Note: the PDK is modified. The flow below ran on IHP SG13G2 with a modified .lib file, in which the cells' delays, pin capacitances and power were randomly rescaled. The results are therefore not those of the original IHP SG13G2. The other PDK files (.lef, .gds, wire RC) are unchanged.

File: src/rtl/pipeline_sequencer.sv
// Two-stage pipeline control sequencer: start/halt/redirect handling,
// memory-wait stalls with a fault watchdog, and a retired-instruction count.
module pipeline_sequencer #(
   parameter int unsigned WAIT_LIMIT = 15
) (
   input  logic        clk,
   input  logic        rst,
   input  logic        start,
   input  logic        resume,
   input  logic        redirect,
   input  logic        hlt,
   input  logic        mem_wait,
   output logic        pc_inc_en,
   output logic        ir1_load_en,
   output logic        ir2_load_en,
   output logic        bubble,
   output logic        halted,
   output logic        mem_fault,
   output logic [1:0]  state,
   output logic [15:0] instr_count
);

   typedef enum logic [1:0] {
      IDLE   = 2'b00,
      RUN    = 2'b01,
      FLUSH  = 2'b10,
      HALTED = 2'b11
   } state_t;

   localparam logic [3:0] LIMIT = 4'(WAIT_LIMIT);

   state_t      state_q, state_d;
   logic [3:0]  wait_q, wait_d;
   logic        fault_q, fault_d;
   logic [15:0] count_q, count_d;
   logic        adv;
   logic        bub;

   always_comb begin
      state_d = state_q;
      wait_d  = wait_q;
      fault_d = fault_q;
      count_d = count_q;
      adv     = 1'b0;
      bub     = 1'b0;
      unique case (state_q)
         IDLE: begin
            if (start) state_d = RUN;
         end
         RUN, FLUSH: begin
            if (mem_wait) begin
               // Watchdog trips on the wait cycle after LIMIT stalls.
               if (wait_q == LIMIT) begin
                  fault_d = 1'b1;
                  state_d = HALTED;
               end else begin
                  wait_d = wait_q + 4'd1;
               end
            end else begin
               adv = 1'b1;
               if (state_q == FLUSH) begin
                  bub     = 1'b1;
                  state_d = RUN;
               end else if (hlt) begin
                  state_d = HALTED;
               end else if (redirect) begin
                  state_d = FLUSH;
               end
            end
         end
         HALTED: begin
            if (resume && !fault_q) state_d = RUN;
         end
      endcase
      if (!mem_wait || state_d != state_q) wait_d = 4'd0;
      if (adv && !bub) count_d = count_q + 16'd1;
   end

   always_ff @(posedge clk or posedge rst) begin
      if (rst) begin
         state_q <= IDLE;
         wait_q  <= 4'd0;
         fault_q <= 1'b0;
         count_q <= 16'd0;
      end else begin
         state_q <= state_d;
         wait_q  <= wait_d;
         fault_q <= fault_d;
         count_q <= count_d;
      end
   end

   assign pc_inc_en   = adv;
   assign ir1_load_en = adv;
   assign ir2_load_en = adv;
   assign bubble      = bub;
   assign halted      = (state_q == HALTED);
   assign mem_fault   = fault_q;
   assign state       = state_q;
   assign instr_count = count_q;

endmodule

File: config.mk
export PLATFORM = ihp-sg13g2
export DESIGN_NAME = pipeline_sequencer
export DESIGN_NICKNAME = d
export VERILOG_FILES = /design/src/rtl/pipeline_sequencer.sv
export SDC_FILE = /design/constraint.sdc
export NUM_CORES = 1
export LEC_CHECK = 0
export BUFFER_PORTS_ARGS = -buffer_cell sg13g2_buf_2
export CORE_MARGIN = 25
export CORE_UTILIZATION = 47
export CTS_CLUSTER_DIAMETER = 60
export DETAILED_ROUTE_END_ITERATION = 10
export GPL_TIMING_DRIVEN = 1
export LIB_FILES = /design/modified/sg13g2_stdcell_typ_1p20V_25C.lib
export PLACE_DENSITY = 0.76
export SYNTH_ARGS = -nofsm -noshare
export SYNTH_HDL_FRONTEND = slang
export SYNTH_SLANG_ARGS = --single-unit
File: constraint.sdc
create_clock -name clk -period 0.9 [get_ports clk]
set_clock_uncertainty 0.1 [all_clocks]
set_input_delay 0.135 -clock clk [delete_from_list [all_inputs] [get_ports clk]]
set_output_delay 0.135 -clock clk [all_outputs]
set_load 0.01 [all_outputs]
File: ihp-sg13g2_excerpts/config.mk
# Some lines of ihp-sg13g2/config.mk
# A value set with ?= is a default, which the design's own settings replace.
export DONT_USE_CELLS += \
sg13g2_lgcp_1 \
sg13g2_sighold \
sg13g2_slgcp_1 \
sg13g2_dfrbp_2
export IO_PLACER_V ?= Metal2
export IO_PLACER_H ?= Metal3
export CORE_MARGIN ?= 17.5
export PLACE_DENSITY ?= 0.65
export MIN_ROUTING_LAYER    ?= Metal2
export MAX_ROUTING_LAYER    ?= Metal5
File: ihp-sg13g2_excerpts/tech.lef
# Some lines of ihp-sg13g2/lef/sg13g2_tech.lef
LAYER Metal2
  TYPE ROUTING ;
  DIRECTION VERTICAL ;
  PITCH 0.48 ;
  WIDTH 0.20 ;
END Metal2
LAYER Metal3
  TYPE ROUTING ;
  DIRECTION HORIZONTAL ;
  PITCH 0.42 ;
  WIDTH 0.20 ;
END Metal3
LAYER Metal4
  TYPE ROUTING ;
  DIRECTION VERTICAL ;
  PITCH 0.48 ;
  WIDTH 0.20 ;
END Metal4
LAYER Metal5
  TYPE ROUTING ;
  DIRECTION HORIZONTAL ;
  PITCH 0.42 ;
  WIDTH 0.20 ;
END Metal5
# Some lines of ihp-sg13g2/lef/sg13g2_stdcell.lef
SITE CoreSite
  CLASS CORE ;
  SIZE 0.48 BY 3.78 ;
END CoreSite
File: ihp-sg13g2_excerpts/setRC.tcl
# Some lines of ihp-sg13g2/setRC.tcl
# kohm/um and pF/um, for estimates until the routed wires are extracted.
set_layer_rc -layer Metal2 -resistance 2.53519E-03 -capacitance 1.69121E-04
set_layer_rc -layer Metal3 -resistance 1.54329E-03 -capacitance 1.82832E-04
set_layer_rc -layer Metal4 -resistance 6.31424E-04 -capacitance 1.66454E-04
set_layer_rc -layer Metal5 -resistance 6.84051E-04 -capacitance 8.57431E-05
set_wire_rc -signal -resistance 2.07259E-03 -capacitance 1.73072E-04
set_wire_rc -clock -resistance 2.48603E-03 -capacitance 1.44812E-04
File: ihp-sg13g2_excerpts/modified/cells.lib
/* modified .lib (not the original values) */
/* An excerpt, not the whole library; the values are the modified ones that the flow read. It holds,
   for a selection of cell families, the type with the most total area after synthesis (run 1). It
   also covers part of the worst setup path after layout (run 1). Delay tables are given for some
   arcs of that path, cut to the rows and columns near its slews and loads. Where several tables fit
   an arc's edges, the slowest sets its delay; tables that set no delay on this path are left out.
   Further tables are examples, with their first few index points only. Everything else is left out.
   */
/* /design/modified/sg13g2_stdcell_typ_1p20V_25C.lib (modified) */
library (sg13g2_stdcell_typ_1p20V_25C) {
  delay_model : table_lookup;
  capacitive_load_unit (1,pf);
  leakage_power_unit : "1pW";
  time_unit : "1ns";
  voltage_unit : "1V";
  input_threshold_pct_fall : 50;
  input_threshold_pct_rise : 50;
  nom_voltage : 1.2;
  output_threshold_pct_fall : 50;
  output_threshold_pct_rise : 50;
  slew_lower_threshold_pct_fall : 20;
  slew_lower_threshold_pct_rise : 20;
  slew_upper_threshold_pct_fall : 80;
  slew_upper_threshold_pct_rise : 80;
  power_lut_template (POWER_7x7ds1) {
    variable_1 : input_transition_time;
    variable_2 : total_output_net_capacitance;
  }
  lu_table_template (TIMING_DELAY_7x7ds1) {
    variable_1 : input_net_transition;
    variable_2 : total_output_net_capacitance;
  }
  power_lut_template (passive_POWER_7x1ds1) {
    variable_1 : input_transition_time;
  }
  cell (sg13g2_a22oi_1) {
    area : 10.8486;
    cell_leakage_power : 88.8736;
    pin (Y) {
      direction : "output";
      function : "!((A1*A2)+(B1*B2))";
      timing () {
        related_pin : "A1";
        timing_sense : negative_unate;
        timing_type : combinational;
        cell_rise (TIMING_DELAY_7x7ds1) {
          index_1 ("0.0186, 0.0966");
          index_2 ("0.001, 0.0234");
          values ( \
            "0.0643496, 0.220804", \
            "0.0976133, 0.260439" \
          );
        }
      }
    }
    pin (A1) {
      direction : "input";
      capacitance : 0.00328983;
    }
    pin (A2) {
      direction : "input";
      capacitance : 0.00328143;
    }
    pin (B1) {
      direction : "input";
      capacitance : 0.00322014;
    }
    pin (B2) {
      direction : "input";
      capacitance : 0.00319631;
    }
  }
  cell (sg13g2_and4_1) {
    area : 14.5152;
    cell_leakage_power : 161.024;
    pin (X) {
      direction : "output";
      function : "(A*B*C*D)";
      timing () {
        related_pin : "A";
        timing_sense : positive_unate;
        timing_type : combinational;
        cell_rise (TIMING_DELAY_7x7ds1) {
          index_1 ("0.0186, 0.0966");
          index_2 ("0.001, 0.0234, 0.039");
          values ( \
            "0.0796481, 0.137655, 0.169553", \
            "0.100702, 0.159189, 0.19103" \
          );
        }
      }
    }
    pin (A) {
      direction : "input";
      capacitance : 0.00182472;
    }
    pin (B) {
      direction : "input";
      capacitance : 0.00192176;
    }
    pin (C) {
      direction : "input";
      capacitance : 0.00191822;
    }
    pin (D) {
      direction : "input";
      capacitance : 0.00192435;
    }
  }
  cell (sg13g2_buf_2) {
    area : 9.072;
    pin (X) {
      direction : "output";
      function : "A";
      timing () {
        related_pin : "A";
        timing_sense : positive_unate;
        timing_type : combinational;
        cell_rise (TIMING_DELAY_7x7ds1) {
          index_1 ("0.0186, 0.0966");
          index_2 ("0.001, 0.0468");
          values ( \
            "0.0532649, 0.119892", \
            "0.088833, 0.156487" \
          );
        }
      }
    }
    pin (A) {
      direction : "input";
      capacitance : 0.00238353;
    }
  }
  cell (sg13g2_buf_8) {
    area : 23.5872;
    cell_leakage_power : 803.52;
    pin (X) {
      direction : "output";
      function : "A";
    }
    pin (A) {
      direction : "input";
      capacitance : 0.00779486;
    }
  }
  cell (sg13g2_dfrbpq_1) {
    area : 48.9888;
    cell_leakage_power : 449.254;
    pin (Q) {
      direction : "output";
      function : "IQ";
    }
    pin (CLK) {
      direction : "input";
      capacitance : 0.00240962;
      internal_power () {
        rise_power (passive_POWER_7x1ds1) {
          index_1 ("0.0186, 0.0966, 0.174");
          values ( \
            "0.0121515, 0.0117266, 0.0117556" \
          );
        }
      }
    }
    pin (D) {
      direction : "input";
      capacitance : 0.00123507;
    }
    pin (RESET_B) {
      direction : "input";
      capacitance : 0.00442539;
    }
    ff (IQ,IQN) {
      clear : "RESET_B'";
      clocked_on : "CLK";
      next_state : "D";
    }
  }
  cell (sg13g2_dfrbpq_2) {
    area : 50.8032;
    pin (Q) {
      direction : "output";
      function : "IQ";
      timing () {
        related_pin : "CLK";
        timing_sense : non_unate;
        timing_type : rising_edge;
        cell_rise (TIMING_DELAY_7x7ds1) {
          index_1 ("0.0186, 0.0966, 0.174");
          index_2 ("0.001, 0.0468, 0.078");
          values ( \
            "0.112211, 0.160294, 0.189479", \
            "0.137369, 0.185446, 0.214608", \
            "0.154579, 0.202646, 0.23178" \
          );
        }
      }
    }
    pin (CLK) {
      direction : "input";
      capacitance : 0.00241778;
    }
    pin (D) {
      direction : "input";
      capacitance : 0.00123825;
    }
    pin (RESET_B) {
      direction : "input";
      capacitance : 0.00446373;
    }
    ff (IQ,IQN) {
      clear : "RESET_B'";
      clocked_on : "CLK";
      next_state : "D";
    }
  }
  cell (sg13g2_inv_1) {
    area : 5.4432;
    cell_leakage_power : 44.1022;
    pin (Y) {
      direction : "output";
      function : "!(A)";
      timing () {
        related_pin : "A";
        timing_sense : negative_unate;
        timing_type : combinational;
        cell_rise (TIMING_DELAY_7x7ds1) {
          index_1 ("0.0186, 0.0966, 0.174");
          index_2 ("0.001, 0.0234");
          values ( \
            "0.0129558, 0.053485", \
            "0.025095, 0.0802488", \
            "0.0311594, 0.101449" \
          );
        }
      }
    }
    pin (A) {
      direction : "input";
      capacitance : 0.00206456;
    }
  }
  cell (sg13g2_nand3_1) {
    area : 9.072;
    cell_leakage_power : 97.647;
    pin (Y) {
      direction : "output";
      function : "!(A*B*C)";
      timing () {
        related_pin : "A";
        timing_sense : negative_unate;
        timing_type : combinational;
        cell_rise (TIMING_DELAY_7x7ds1) {
          index_1 ("0.0186, 0.0966, 0.174");
          index_2 ("0.001, 0.0234, 0.039");
          values ( \
            "0.0271557, 0.0947504, 0.140584", \
            "0.0522519, 0.14031, 0.187617", \
            "0.0647051, 0.176514, 0.229273" \
          );
        }
      }
      internal_power () {
        related_pin : "C";
        rise_power (POWER_7x7ds1) {
          index_1 ("0.0186, 0.0966");
          index_2 ("0.001, 0.0234, 0.039");
          values ( \
            "0.00202568, 0.00203595, 0.00200183", \
            "0.00184282, 0.00194405, 0.00193906" \
          );
        }
      }
    }
    pin (A) {
      direction : "input";
      capacitance : 0.0025342;
    }
    pin (B) {
      direction : "input";
      capacitance : 0.00264835;
    }
    pin (C) {
      direction : "input";
      capacitance : 0.00262167;
    }
  }
  cell (sg13g2_nor2_1) {
    area : 7.2576;
    cell_leakage_power : 52.2418;
    pin (Y) {
      direction : "output";
      function : "!(A+B)";
    }
    pin (A) {
      direction : "input";
      capacitance : 0.00310149;
    }
    pin (B) {
      direction : "input";
      capacitance : 0.00297744;
    }
  }
  cell (sg13g2_nor2b_2) {
    area : 12.7008;
    pin (Y) {
      direction : "output";
      function : "!(A+!B_N)";
      timing () {
        related_pin : "B_N";
        timing_sense : positive_unate;
        timing_type : combinational;
        cell_rise (TIMING_DELAY_7x7ds1) {
          index_1 ("0.0186, 0.0966, 0.174");
          index_2 ("0.001, 0.0468");
          values ( \
            "0.0911265, 0.248219", \
            "0.135237, 0.292467", \
            "0.164523, 0.322673" \
          );
        }
      }
    }
    pin (A) {
      direction : "input";
      capacitance : 0.00578508;
    }
    pin (B_N) {
      direction : "input";
      capacitance : 0.00273408;
    }
  }
  cell (sg13g2_o21ai_1) {
    area : 9.072;
    cell_leakage_power : 84.8488;
    pin (Y) {
      direction : "output";
      function : "!((A1+A2)*B1)";
      timing () {
        related_pin : "A1";
        timing_sense : negative_unate;
        timing_type : combinational;
        cell_rise (TIMING_DELAY_7x7ds1) {
          index_1 ("0.0186, 0.0966, 0.174");
          index_2 ("0.001, 0.0234");
          values ( \
            "0.0655047, 0.219154", \
            "0.0934413, 0.250911", \
            "0.111606, 0.27809" \
          );
        }
      }
    }
    pin (A1) {
      direction : "input";
      capacitance : 0.00286582;
    }
    pin (A2) {
      direction : "input";
      capacitance : 0.00283951;
    }
    pin (B1) {
      direction : "input";
      capacitance : 0.00272819;
    }
  }
  cell (sg13g2_xnor2_1) {
    area : 14.5152;
    cell_leakage_power : 171.395;
    pin (Y) {
      direction : "output";
      function : "!(A^B)";
      internal_power () {
        related_pin : "B";
        rise_power (POWER_7x7ds1) {
          index_1 ("0.0186, 0.0966, 0.174");
          index_2 ("0.001, 0.0234, 0.039");
          values ( \
            "0.0124888, 0.0124369, 0.0121536", \
            "0.0119594, 0.0122069, 0.0121468", \
            "0.0119682, 0.0122288, 0.0121425" \
          );
        }
      }
    }
    pin (A) {
      direction : "input";
      capacitance : 0.00399147;
    }
    pin (B) {
      direction : "input";
      capacitance : 0.0036127;
    }
  }
  cell (sg13g2_xor2_1) {
    area : 14.5152;
    pin (X) {
      direction : "output";
      function : "(A^B)";
      timing () {
        related_pin : "B";
        timing_sense : positive_unate;
        timing_type : combinational;
        when : "!A";
        cell_rise (TIMING_DELAY_7x7ds1) {
          index_1 ("0.0186, 0.0966");
          index_2 ("0.001, 0.0234, 0.039");
          values ( \
            "0.076356, 0.207414, 0.298061", \
            "0.1083, 0.241573, 0.332988" \
          );
        }
      }
    }
    pin (A) {
      direction : "input";
      capacitance : 0.00407914;
    }
    pin (B) {
      direction : "input";
      capacitance : 0.00364628;
    }
  }
}
# results with the modified .lib
[Word-level counts from Yosys, hierarchy flattened]
Index checks and enable logic that the tools add are counted.
W data, S select, Z words.
Storage, ports and cells
  register bits after elaboration: 23
  output and inout bits: 24
  logic and storage cells: 41
Operators by class
  add/sub/neg operators: 2
  equality and inequality tests: 6
  multiplexer cells: 17
  reductions and logical operators: 12
Operator list (number)
  $add A16 B1 Y16 const B: 1
  $mux W4: 4
  $mux W2: 7
  $pmux W2 S3: 1
  $reduce_and A3 Y1: 2
  $mux W1: 5
  $add A4 B1 Y4 const B: 1
  $eq A2 B2 Y1 const B: 2
  $eq A4 B4 Y1 const B: 1
  $reduce_bool A2 Y1: 2
  $logic_not A1 Y1: 3
  $eq A2 B1 Y1 const B: 1
  $logic_and A1 B1 Y1: 2
  $logic_not A2 Y1: 1
  $ne A2 B1 Y1 const B: 1
  $ne A2 B2 Y1: 1
  $reduce_or A2 Y1: 1
  $logic_or A1 B1 Y1: 1

[Logic depth before layout (Yosys ltp)]
Gate-level depths: netlist (run 1).
  depth after elaboration: 9
  depth in mapped cells: 5

[Worst setup path before layout (run 1)]
OpenSTA, ideal clock, no wires.
  path kind: reg2reg
  start point: register state_q[1], in the netlist state[1]
  end point: register count_q[9], in the netlist instr_count[9]
  setup time: 0.082 ns
  data arrival time: 0.843 ns
  required time: 0.718 ns
  setup slack: -0.125 ns
  cell stages (with the launch flop): 6
  buffers on the path: 1
  path through: dfrbpq_1 > nand2b_2 > nor4_2 > buf_8 > nand4_1 > xnor2_1
Between the ends
  cells in the longest elaborated chain, start to end: 6
Ends and longest elaborated chain
  start, declared: line 32  | state_t state_q, state_d;
  start signal, assigned: line 86  | state_q <= state_d;
  $eq A2 B2 Y1: line 46, 61
  $mux W1: line 61  | if (state_q == FLUSH) begin
  $mux W1: line 51  | if (mem_wait) begin
  $mux W1: line 46  | unique case (state_q)
  $logic_not A1 Y1: line 76  | if (adv && !bub) count_d = count_q + 16'd1;
  $logic_and A1 B1 Y1 *: line 76
  end signal, assigned: line 89  | count_q <= count_d;
  end, declared: line 35  | logic [15:0] count_q, count_d;
Mark *: on every way between the ends. The rest lies on a longest branch, timed or not.
A chain may end at the register's enable or synchronous reset.

[Final worst setup path (run 1)]
  start point: register state_q[0], in the netlist state[0]
  end point: output port ir2_load_en
Between the ends
  cells in the longest elaborated chain, start to end: 3
Ends and longest elaborated chain
  $eq A2 B2 Y1 / $eq A2 B1 Y1 (equally long branches): line 46
  $reduce_or A2 Y1 *: line 46
  $mux W1 *: line 46
  end, declared: line 15  | output logic ir2_load_en,
Marked as above.

[Cells and area after synthesis (run 1), for the excerpt's cell types]
Instances and area
  dfrbpq_1: number 23, area 1126.7 µm²
  xnor2_1: number 12, area 174.2 µm²
  xor2_1: number 9, area 130.6 µm²
  nand3_1: number 11, area 99.8 µm²
  and4_1: number 4, area 58.1 µm²
  buf_8: number 2, area 47.2 µm²
  nor2_1: number 6, area 43.5 µm²
  o21ai_1: number 3, area 27.2 µm²
  a22oi_1: number 2, area 21.7 µm²
  inv_1: number 3, area 16.3 µm²
  types not in the excerpt (11): number 33, area 310.3 µm²
  all cells: number 108, area 2055.6 µm²

[Worst setup path after layout (run 1), arc by arc]
Extracted parasitics: loads include the wires, and delays are computed at the effective capacitance, not at the whole load.
Launch
  path kind: reg2out
  launch clock arrival: 0.1864 ns
Arc by arc
  dfrbpq_2: timing arc CLK to Q, transitions rise to rise, wire delay to the input 0.0000 ns, input slew 0.0620 ns, load 0.0115 pF, arc delay 0.1371 ns
  xor2_1: timing arc B to X, transitions rise to rise, wire delay to the input 0.0002 ns, input slew 0.0250 ns, load 0.0132 pF, arc delay 0.1504 ns
  nor2b_2: timing arc B_N to Y, transitions rise to rise, wire delay to the input 0.0002 ns, input slew 0.1347 ns, load 0.0101 pF, arc delay 0.1809 ns
  buf_2: timing arc A to X, transitions rise to rise, wire delay to the input 0.0001 ns, input slew 0.0838 ns, load 0.0167 pF, arc delay 0.1060 ns
End of the path
  data arrival time: 0.7615 ns
  required time: 0.6650 ns
  setup slack: -0.0965 ns

# results with the modified .lib
==> flow_summary.ini, run 1 <==
[grt]
grt_pass1_vias = 1005
grt_usage_pct = 4.43
antenna_found_initial = 0
grt_pass1_wl_um = 6610
grt_overflow_total = 0
grt_max_degree = 9

[detailed_routing]
metal4_length_um = 86
wl_um = 4150
drc = 0
antenna_left = 0
wl_per_cell_um = 25.1
vias = 936
viasPerCell = 5.67
drtIter0Drc = 75
metal3_wirelength_um = 1890
first_pass_iters = 4
wl_metal2_um = 2170

[worst_setup_path]
worstPathMaxFanout = 3
crit_type = register to primary output
path_buf_inv = 1
path_cells = xor2_1, nor2b_2, buf_2
cpLargestDelayFamily = simple AND/OR/NAND/NOR gates
worst_ep_arrival_time_ns = 0.76
end_kind = primary output
worstSetupStartpointType = register
cpMaxStageDelayCell = nor2b_2
cp_data_required_time_ns = 0.66
max_stage_delay_ns = 0.18

[finish]
syn_to_final_growth_pct = 24.0
antennaDiodeCount = 0
nets = 172
drive_gt1_share_pct = 32.7
fillCellCount = 224
post-route-util_pct = 60.8

[sta]
whs_ns = 0.0585
period_needed_ns = 0.997
tightest_slew_ns = 0.173
setup_viol = 16
rsz0062_at_grt = yes
max_freq_mhz = 1000
fin_crit_sh_pct = 111
setup_ws_ns = -0.0965
maxSlewViolCount = 0
hold_viol = 0
drv_fanout = 0
slew_headroom_pct = 93.1

[placed_design]
dp_hpwl_um = 3240
place_ws_ns = -0.174
port_buffers = 30
gp_congestion = 0.519

[clocking]
root_buffer = buf_2
clock_path_buffers = 2
clk_latency_ns = 0.19
cts_buffers = 5
cts_sinks = 23
cts_max_level = 2
clkSlewWorstSetupHoldPaths_ns = 0.06
cts_hold_buf = 0
cts_tree = done

[floorplan]
row_count = 17
nWellTaps = 0
die_h_um = 116
initial_core_util_pct = 49.0
die_w_um = 116
core-area_um2 = 4190
ios = 31
die_area_um2 = 13500

[logic_synthesis]
syn_inst = 108
post-synth-top-count-cell = dfrbpq_1
synthMuxAreaShare_pct = 0
synthFlopType = dfrbpq_1
yosysWarningCount = 1
synth_top_cell_by_area = dfrbpq_1
synthDistinctLibCells = 21
synth_comb_area_leader = simple AND/OR/NAND/NOR gates
ys_seq_area_share_pct = 54.8
synth_xor_area_share_pct = 14.8
synth_nets = 115
synthTopCellsByArea = dfrbpq_1 (55%), xnor2_1 (8.5%), xor2_1 (6.4%)
synth_seq_cells = 23
synth_compound_area_share_pct = 2.82
synth_top_area_share_pct = 54.8
syn_area_um2 = 2060
synthTopCellsByCount = dfrbpq_1 (23), xnor2_1 (12), nand3_1 (11)
synth-simple-area-share_pct = 23.4
syn_avg_cell_area_um2 = 19.0

[power]
ir_drop_mv = 8.37
pwr-share-comb_pct = 27.8
p_sw_uw = 661
power_density_nw_per_um2 = 1220
p_total_uw = 3100
pwr-share-seq_pct = 60.2
p_leak_uw = 0.123
p_clk_share_pct = 12.0
p_sw_share_pct = 21.3
p_int_uw = 2440

[worst_hold_path]
hold_path_class = input pin to register

[status]
violations = setup timing
outcome = complete, but fails checks

[job]
cap_viol_max_count = 0
-- metal layers --
layer	share of wire (%)	vias up	global-route usage (%)
Metal5	0	-	0
Metal4	2.1	0	0
Metal1	-	495	-
Metal3	46	17	6.97
Metal2	52	424	11.2
-- cells by family after synthesis --
kind of cell | Yosys count
XOR/XNOR | 21
buffers and inverters | 8
flip-flops | 23
AND/OR/NAND/NOR | 50
AO/OA/AOI/OAI | 6
-- stage by stage --
stage / instance area [µm²] / instances / TNS, ns
after floorplan: 2070 / 108 / -0.0160
after global placement: 2420 / 153 / -0.989
after detailed placement: 2420 / 153 / -1.27
after CTS: 2550 / 166 / -0.855
after global routing: 2550 / 165 / -2.34
final: 2550 / 165 / -0.916
-- cell usage in the layout (no fill, tap or decap), drive strengths merged --
cell     n
xnor2   12
nand4    4
nand3   11
inv      3
and3     1
a21oi    1
nand2b   4
nor4     1
o21ai    3
nand2    7
xor2     9
buf     62
and4     4
and2     6
nor2     6
dfrbpq  23
nor3     3
nor2b    3
a22oi    2
-- path summary, 6_finish.rpt --
check	to	start	slack, ns	cells after the start
worst max-delay path	ir2_load_en	state[0]$_DFF_PP0_	-0.1	3
worst min-delay path	state[0]$_DFF_PP0_	hlt	0.06	3
worst max register to register	instr_count[6]$_DFFE_PP0P_	state[0]$_DFF_PP0_	-0.08	7
worst min register to register	instr_count[15]$_DFFE_PP0P_	instr_count[15]$_DFFE_PP0P_	0.10	1
max in group asynchronous	instr_count[1]$_DFFE_PP0P_	rst	0.44	3
min in group asynchronous	instr_count[10]$_DFFE_PP0P_	rst	0.07	2
-- sequential cells by signal, indices dropped and copies added, names as in the netlist --
signal,flops
instr_count,16
state,2
wait_q,4
mem_fault,1
-- cell type report --
class | count | area [µm²] | area share, %
multi-input combinational | 77 | 865 | 34.0
timing repair buffer | 55 | 475 | 18.6
sequential | 23 | 1130 | 44.3
inverter | 3 | 16.3 | 0.641
clock buffer | 7 | 61.7 | 2.42
-- repair_timing --
item / in CTS / in global routing
gates cloned: 0 / 0
endpoints found under the setup margin: 14 / 28
setup buffers: 6 / 1
pin swaps: 9 / 8
gates resized for setup: 7 / 3
-- worst reg2reg max path: cells and delay by family (launching register included) --
kind,cells,stage delay (ns)
xor gates and xnor gates,1,0.09
and+or+nand+nor,3,0.28
DFF,1,0.14
buffers and inverters,3,0.29
-- power by group through the flow --
stage / Clock (µW) / Sequential [µW] / Combinational, µW
final: 373 / 1870 / 863
after detailed placement: 0 / 1900 / 829
after global routing: 422 / 1880 / 961
after CTS: 376 / 1870 / 891
after global placement: 0 / 1880 / 804
after floorplan: 0 / 1950 / 415
Power figures use the tool's default switching activity.
==> run 2, diff against run 1 <==
- ABC_CLOCK_PERIOD_IN_PS: default -> 900
- CORE_ASPECT_RATIO: default -> 0.9
# results with the modified .lib
==> run 2 against run 1 <==
The run still ends with setup timing unresolved. Cell count up 3.0%. Register-to-register slack worse by 0.03 ns. Die area about the same. Highest routed layer unchanged. Sequential power about the same. Fmax down 1.2%.
==> flow_summary.ini, run 2 (same netlist as run 1, synthesis figures left out) <==
[worst_setup_path]
path_cells = nand2b_2, nor4_2, buf_2, nand4_1, xnor2_1
max_stage_delay_ns = 0.20
crit_type = register to register
worst_ep_arrival_time_ns = 1.01
r2r_start = state[1]$_DFF_PP0_
r2r_setup_slack_ns = -0.11
worstSetupStartpointType = register
end_kind = register
cpMaxStageDelayCell = nor4_2
cpLargestDelayFamily = simple AND/OR/NAND/NOR gates
r2r_cells = 5
path_buf_inv = 1
r2r-end = instr_count[12]$_DFFE_PP0P_
worstPathMaxFanout = 5
cp_data_required_time_ns = 0.90

[floorplan]
die_area_um2 = 13500
core-area_um2 = 4180
nWellTaps = 0
die_w_um = 120
ios = 31
initial_core_util_pct = 49.2
row_count = 16
die_h_um = 113

[sta]
setup_ws_ns = -0.109
fin_crit_sh_pct = 112
period_needed_ns = 1.01
maxSlewViolCount = 0
rsz0062_at_grt = yes
hold_viol = 0
max_freq_mhz = 991
setup_viol = 16
tightest_slew_ns = 0.197
slew_headroom_pct = 92.1
drv_fanout = 0

[finish]
fillCellCount = 223
final_cell_mix = buf_2 (41), buf_1 (22), dfrbpq_1 (21)
antennaDiodeCount = 0
final_common_cell = buf_2
drive_gt1_share_pct = 31.8
nets = 176
syn_to_final_growth_pct = 27.9
post-route-util_pct = 62.9
largest_reg_flops = 16

[clocking]
clkSlewWorstSetupHoldPaths_ns = 0.06
cts_max_level = 2
cts_buffers = 5
cts_tree = done
clock_path_buffers = 2
root_buffer = buf_2
clk_latency_ns = 0.18
cts_sinks = 23

[detailed_routing]
drtIter0Drc = 30
drc = 0
first_pass_iters = 4
vias = 939
wl_um = 3920
wl_per_cell_um = 23.1
antenna_left = 0
viasPerCell = 5.52

[grt]
grt_pass1_wl_um = 6000
grt_max_degree = 9
grt_pass1_vias = 962
grt_overflow_total = 0
antenna_found_initial = 0
grt_usage_pct = 4.12

[power]
p_leak_uw = 0.118
power_density_nw_per_um2 = 1240
ir_drop_mv = 7.13
p_total_uw = 3270

[status]
violations = setup timing
outcome = complete, but fails checks

[worst_hold_path]
hold_path_class = input pin to async pin

[placed_design]
gp_congestion = 0.493
port_buffers = 30
dp_hpwl_um = 3060

[job]
cap_viol_max_count = 0
[run 2: cell count changes in the layout (fill, tap and decap cells not counted), sizes merged]
cell  change
buf       +5
[run 2: repair_timing]
action                                 4_1_cts  5_1_grt
hold buffers                                 0        0
setup buffers                                3        5
endpoints found under the hold margin        0        0
cloned                                       0        0
gates resized for setup                      4        8
setup endpoints to repair                   18       20
pin swaps                                    3       11
[run 2: final cells by class]
type	instances	area, µm²	share of cell area (%)
Clock buffer	8	68.9	2.62
Timing Repair Buffer	59	548	20.8
Sequential cell	23	1130	43.0
Inverter	3	16.3	0.621
Multi-Input combinational cell	77	865	32.9
[run 2: metal layers]
layer | up-vias | global-route usage (%) | wire, µm
Metal1 | 506 | - | -
Metal2 | 420 | 11.0 | 2340
Metal3 | 13 | 6.06 | 1540
Metal4 | 0 | 0 | 41
Metal5 | - | 0 | 0
[run 2: worst max-delay path by stage]
stage                                          start                          end  slack [ns]  cells past startpoint
final                             state[1]$_DFF_PP0_  instr_count[12]$_DFFE_PP0P_       -0.11                      5
after global routing              state[1]$_DFF_PP0_  instr_count[12]$_DFFE_PP0P_       -0.19                      5
after CTS                 instr_count[4]$_DFFE_PP0P_  instr_count[12]$_DFFE_PP0P_       -0.08                      5
after detailed placement                    mem_wait   instr_count[8]$_DFFE_PP0P_       -0.16                      6
after global placement                      mem_wait  instr_count[12]$_DFFE_PP0P_       -0.13                      6
after floorplan                             mem_wait   instr_count[9]$_DFFE_PP0P_       -0.02                      5
[run 2: where the power goes]
group          switching, µW  internal (µW)  total (µW)
logic                    410            609        1020
clock network            201            185         386
registers               73.1           1790        1860
[run 2: through the flow]
stage                     hold slack (ns)  std cells  area, µm²  setup TNS, ns  setup WS [ns]
final                              0.0586        170       2630         -0.889         -0.109
after CTS                          0.0576        166       2540         -0.471        -0.0767
after floorplan                     0.102        108       2070        -0.0160        -0.0160
after detailed placement           0.0952        155       2440          -1.30         -0.163
after global routing               0.0480        170       2630          -2.16         -0.190
after global placement             0.0920        155       2440         -0.960         -0.130
==> run 3, diff against run 2 <==
- CORE_UTILIZATION: 47 -> 40
- PLACE_DENSITY: 0.76 -> 0.66
# results with the modified .lib
==> run 3 against run 2 <==
The run still ends with setup timing unresolved. Setup slack better by 0.055 ns. Hold slack improved by 0.023 ns. Die area grew 9.8%. Global-route usage fell by 0.18 points. First-iteration DRC count up 77%. Largest power group unchanged.
==> flow_summary.ini, run 3 (same netlist as run 1, synthesis figures left out) <==
[status]
outcome = complete, but fails checks
violations = setup timing

[grt]
metal4_usage_pct = 0
use_metal2_pct = 8.68
grt_usage_pct = 3.94
grt_pass1_wl_um = 6470
antenna_found_initial = 0
grt_overflow_total = 0
use_metal3_pct = 7.20
grt_max_degree = 9
grt_pass1_vias = 1006
grt_busiest_layer = Metal2

[worst_setup_path]
crit_type = register to primary output
r2r-end = instr_count[9]$_DFFE_PP0P_
worstSetupStartpointType = register
r2r_cells = 5
cpLargestDelayFamily = buffers and inverters
end_kind = primary output
worstPathMaxFanout = 5
r2r_setup_slack_ns = -0.03
path_buf_inv = 4
cp_data_required_time_ns = 0.66
crit_cells = 5
max_stage_delay_ns = 0.13
path_cells = buf_1, buf_8, inv_1, nor3_2, buf_2
worst_ep_arrival_time_ns = 0.72
r2r_start = instr_count[4]$_DFFE_PP0P_
cpMaxStageDelayCell = dfrbpq_2

[sta]
slew_headroom_pct = 93.0
whs_ns = 0.0813
setup_viol = 10
setup_ws_ns = -0.0533
period_needed_ns = 0.953
maxSlewViolCount = 0
rsz0062_at_grt = yes
fin_crit_sh_pct = 106
max_freq_mhz = 1050
tightest_slew_ns = 0.176
drv_fanout = 0
hold_viol = 0

[detailed_routing]
wl_per_cell_um = 24.1
drc = 0
antenna_left = 0
first_pass_iters = 4
wl_um = 4030
drtIter0Drc = 53
vias = 910
viasPerCell = 5.45

[power]
p_total_uw = 3290
power_density_nw_per_um2 = 1260
ir_drop_mv = 14.0
p_leak_uw = 0.162

[worst_hold_path]
min_from = hlt
holdPathEnd = state[0]$_DFF_PP0_
holdPathStages = 3
hold_path_class = input pin to register

[placed_design]
dp_hpwl_um = 3170
gp_congestion = 0.513
port_buffers = 30
dp_cells = 154

[clocking]
cts_buffers = 5
cts_sinks = 23
clk_latency_ns = 0.18
clkSlewWorstSetupHoldPaths_ns = 0.04
cts_hold_buf = 0
root_buffer = buf_4
clock_path_buffers = 2
cts_tree = done
cts_max_level = 2

[floorplan]
die_h_um = 118
die_w_um = 126
die_area_um2 = 14800
row_count = 17
nWellTaps = 0
initial_core_util_pct = 42.7
ios = 31
core-area_um2 = 4810

[finish]
nets = 173
syn_to_final_growth_pct = 27.2
final_cells = 167
drive_gt1_share_pct = 32.9
largest_reg_flops = 16
final_cell_mix = buf_2 (35), buf_1 (22), dfrbpq_1 (21)
antennaDiodeCount = 0
final_common_cell = buf_2

[job]
cap_viol_max_count = 0
[run 3: cell types whose count changed in the layout (fill, tap and decap cells not counted)]
cell,delta
buf_8,-2
nand2_2,+2
buf_4,+5
nor2_2,+2
buf_2,-6
nand2_1,-2
nor2_1,-2
[run 3: routing by layer]
layer,routed length (µm),up-vias
Metal5,0,-
Metal4,12,0
Metal1,-,499
Metal2,1980,407
Metal3,2040,4
[run 3: power by group]
| part | internal, µW | total [µW] | switching [µW] |
|---|---|---|---|
| Sequential | 1800 | 1880 | 86.9 |
| Clock | 296 | 504 | 208 |
| Combinational | 522 | 901 | 379 |
[run 3: worst min-delay path, cell delays in order]
cell,delay [ns]
buf_2,0.06
nor2b_1,0.04
a22oi_1,0.08
[run 3: worst max path at each step]
stage                                  start                    endpoint
after floorplan                     mem_wait  instr_count[9]$_DFFE_PP0P_
after global placement              mem_wait  instr_count[9]$_DFFE_PP0P_
after detailed placement            mem_wait  instr_count[9]$_DFFE_PP0P_
after CTS                 state[1]$_DFF_PP0_  instr_count[9]$_DFFE_PP0P_
after global routing      state[0]$_DFF_PP0_                 ir2_load_en
final                     state[1]$_DFF_PP0_                      bubble
[run 3: layout make-up]
type	instances	area, µm²
clock buffer	8	96.2
fill	279	2200
inverter	3	16.3
multi-input combinational	77	880
sequential	23	1130
timing repair buffer	56	492
[run 3: per-stage QoR]
| step | cell area (µm²) | setup TNS [ns] | utilization [%] | setup WS, ns |
|---|---|---|---|---|
| global placement | 2430 | -0.944 | 50.5 | -0.117 |
| CTS | 2560 | -0.346 | 53.2 | -0.0538 |
| detailed placement | 2430 | -1.06 | 50.5 | -0.157 |
| floorplan | 2070 | -0.0160 | - | -0.0160 |
| finish | 2610 | -0.270 | 54.3 | -0.0533 |
| global route | 2610 | -1.31 | 54.3 | -0.120 |
[run 3: timing repair]
item,CTS,global route
cloned,0,0
setup buffers,3,3
setup endpoints to repair,14,18
resized for setup,3,8
pin swaps,3,5
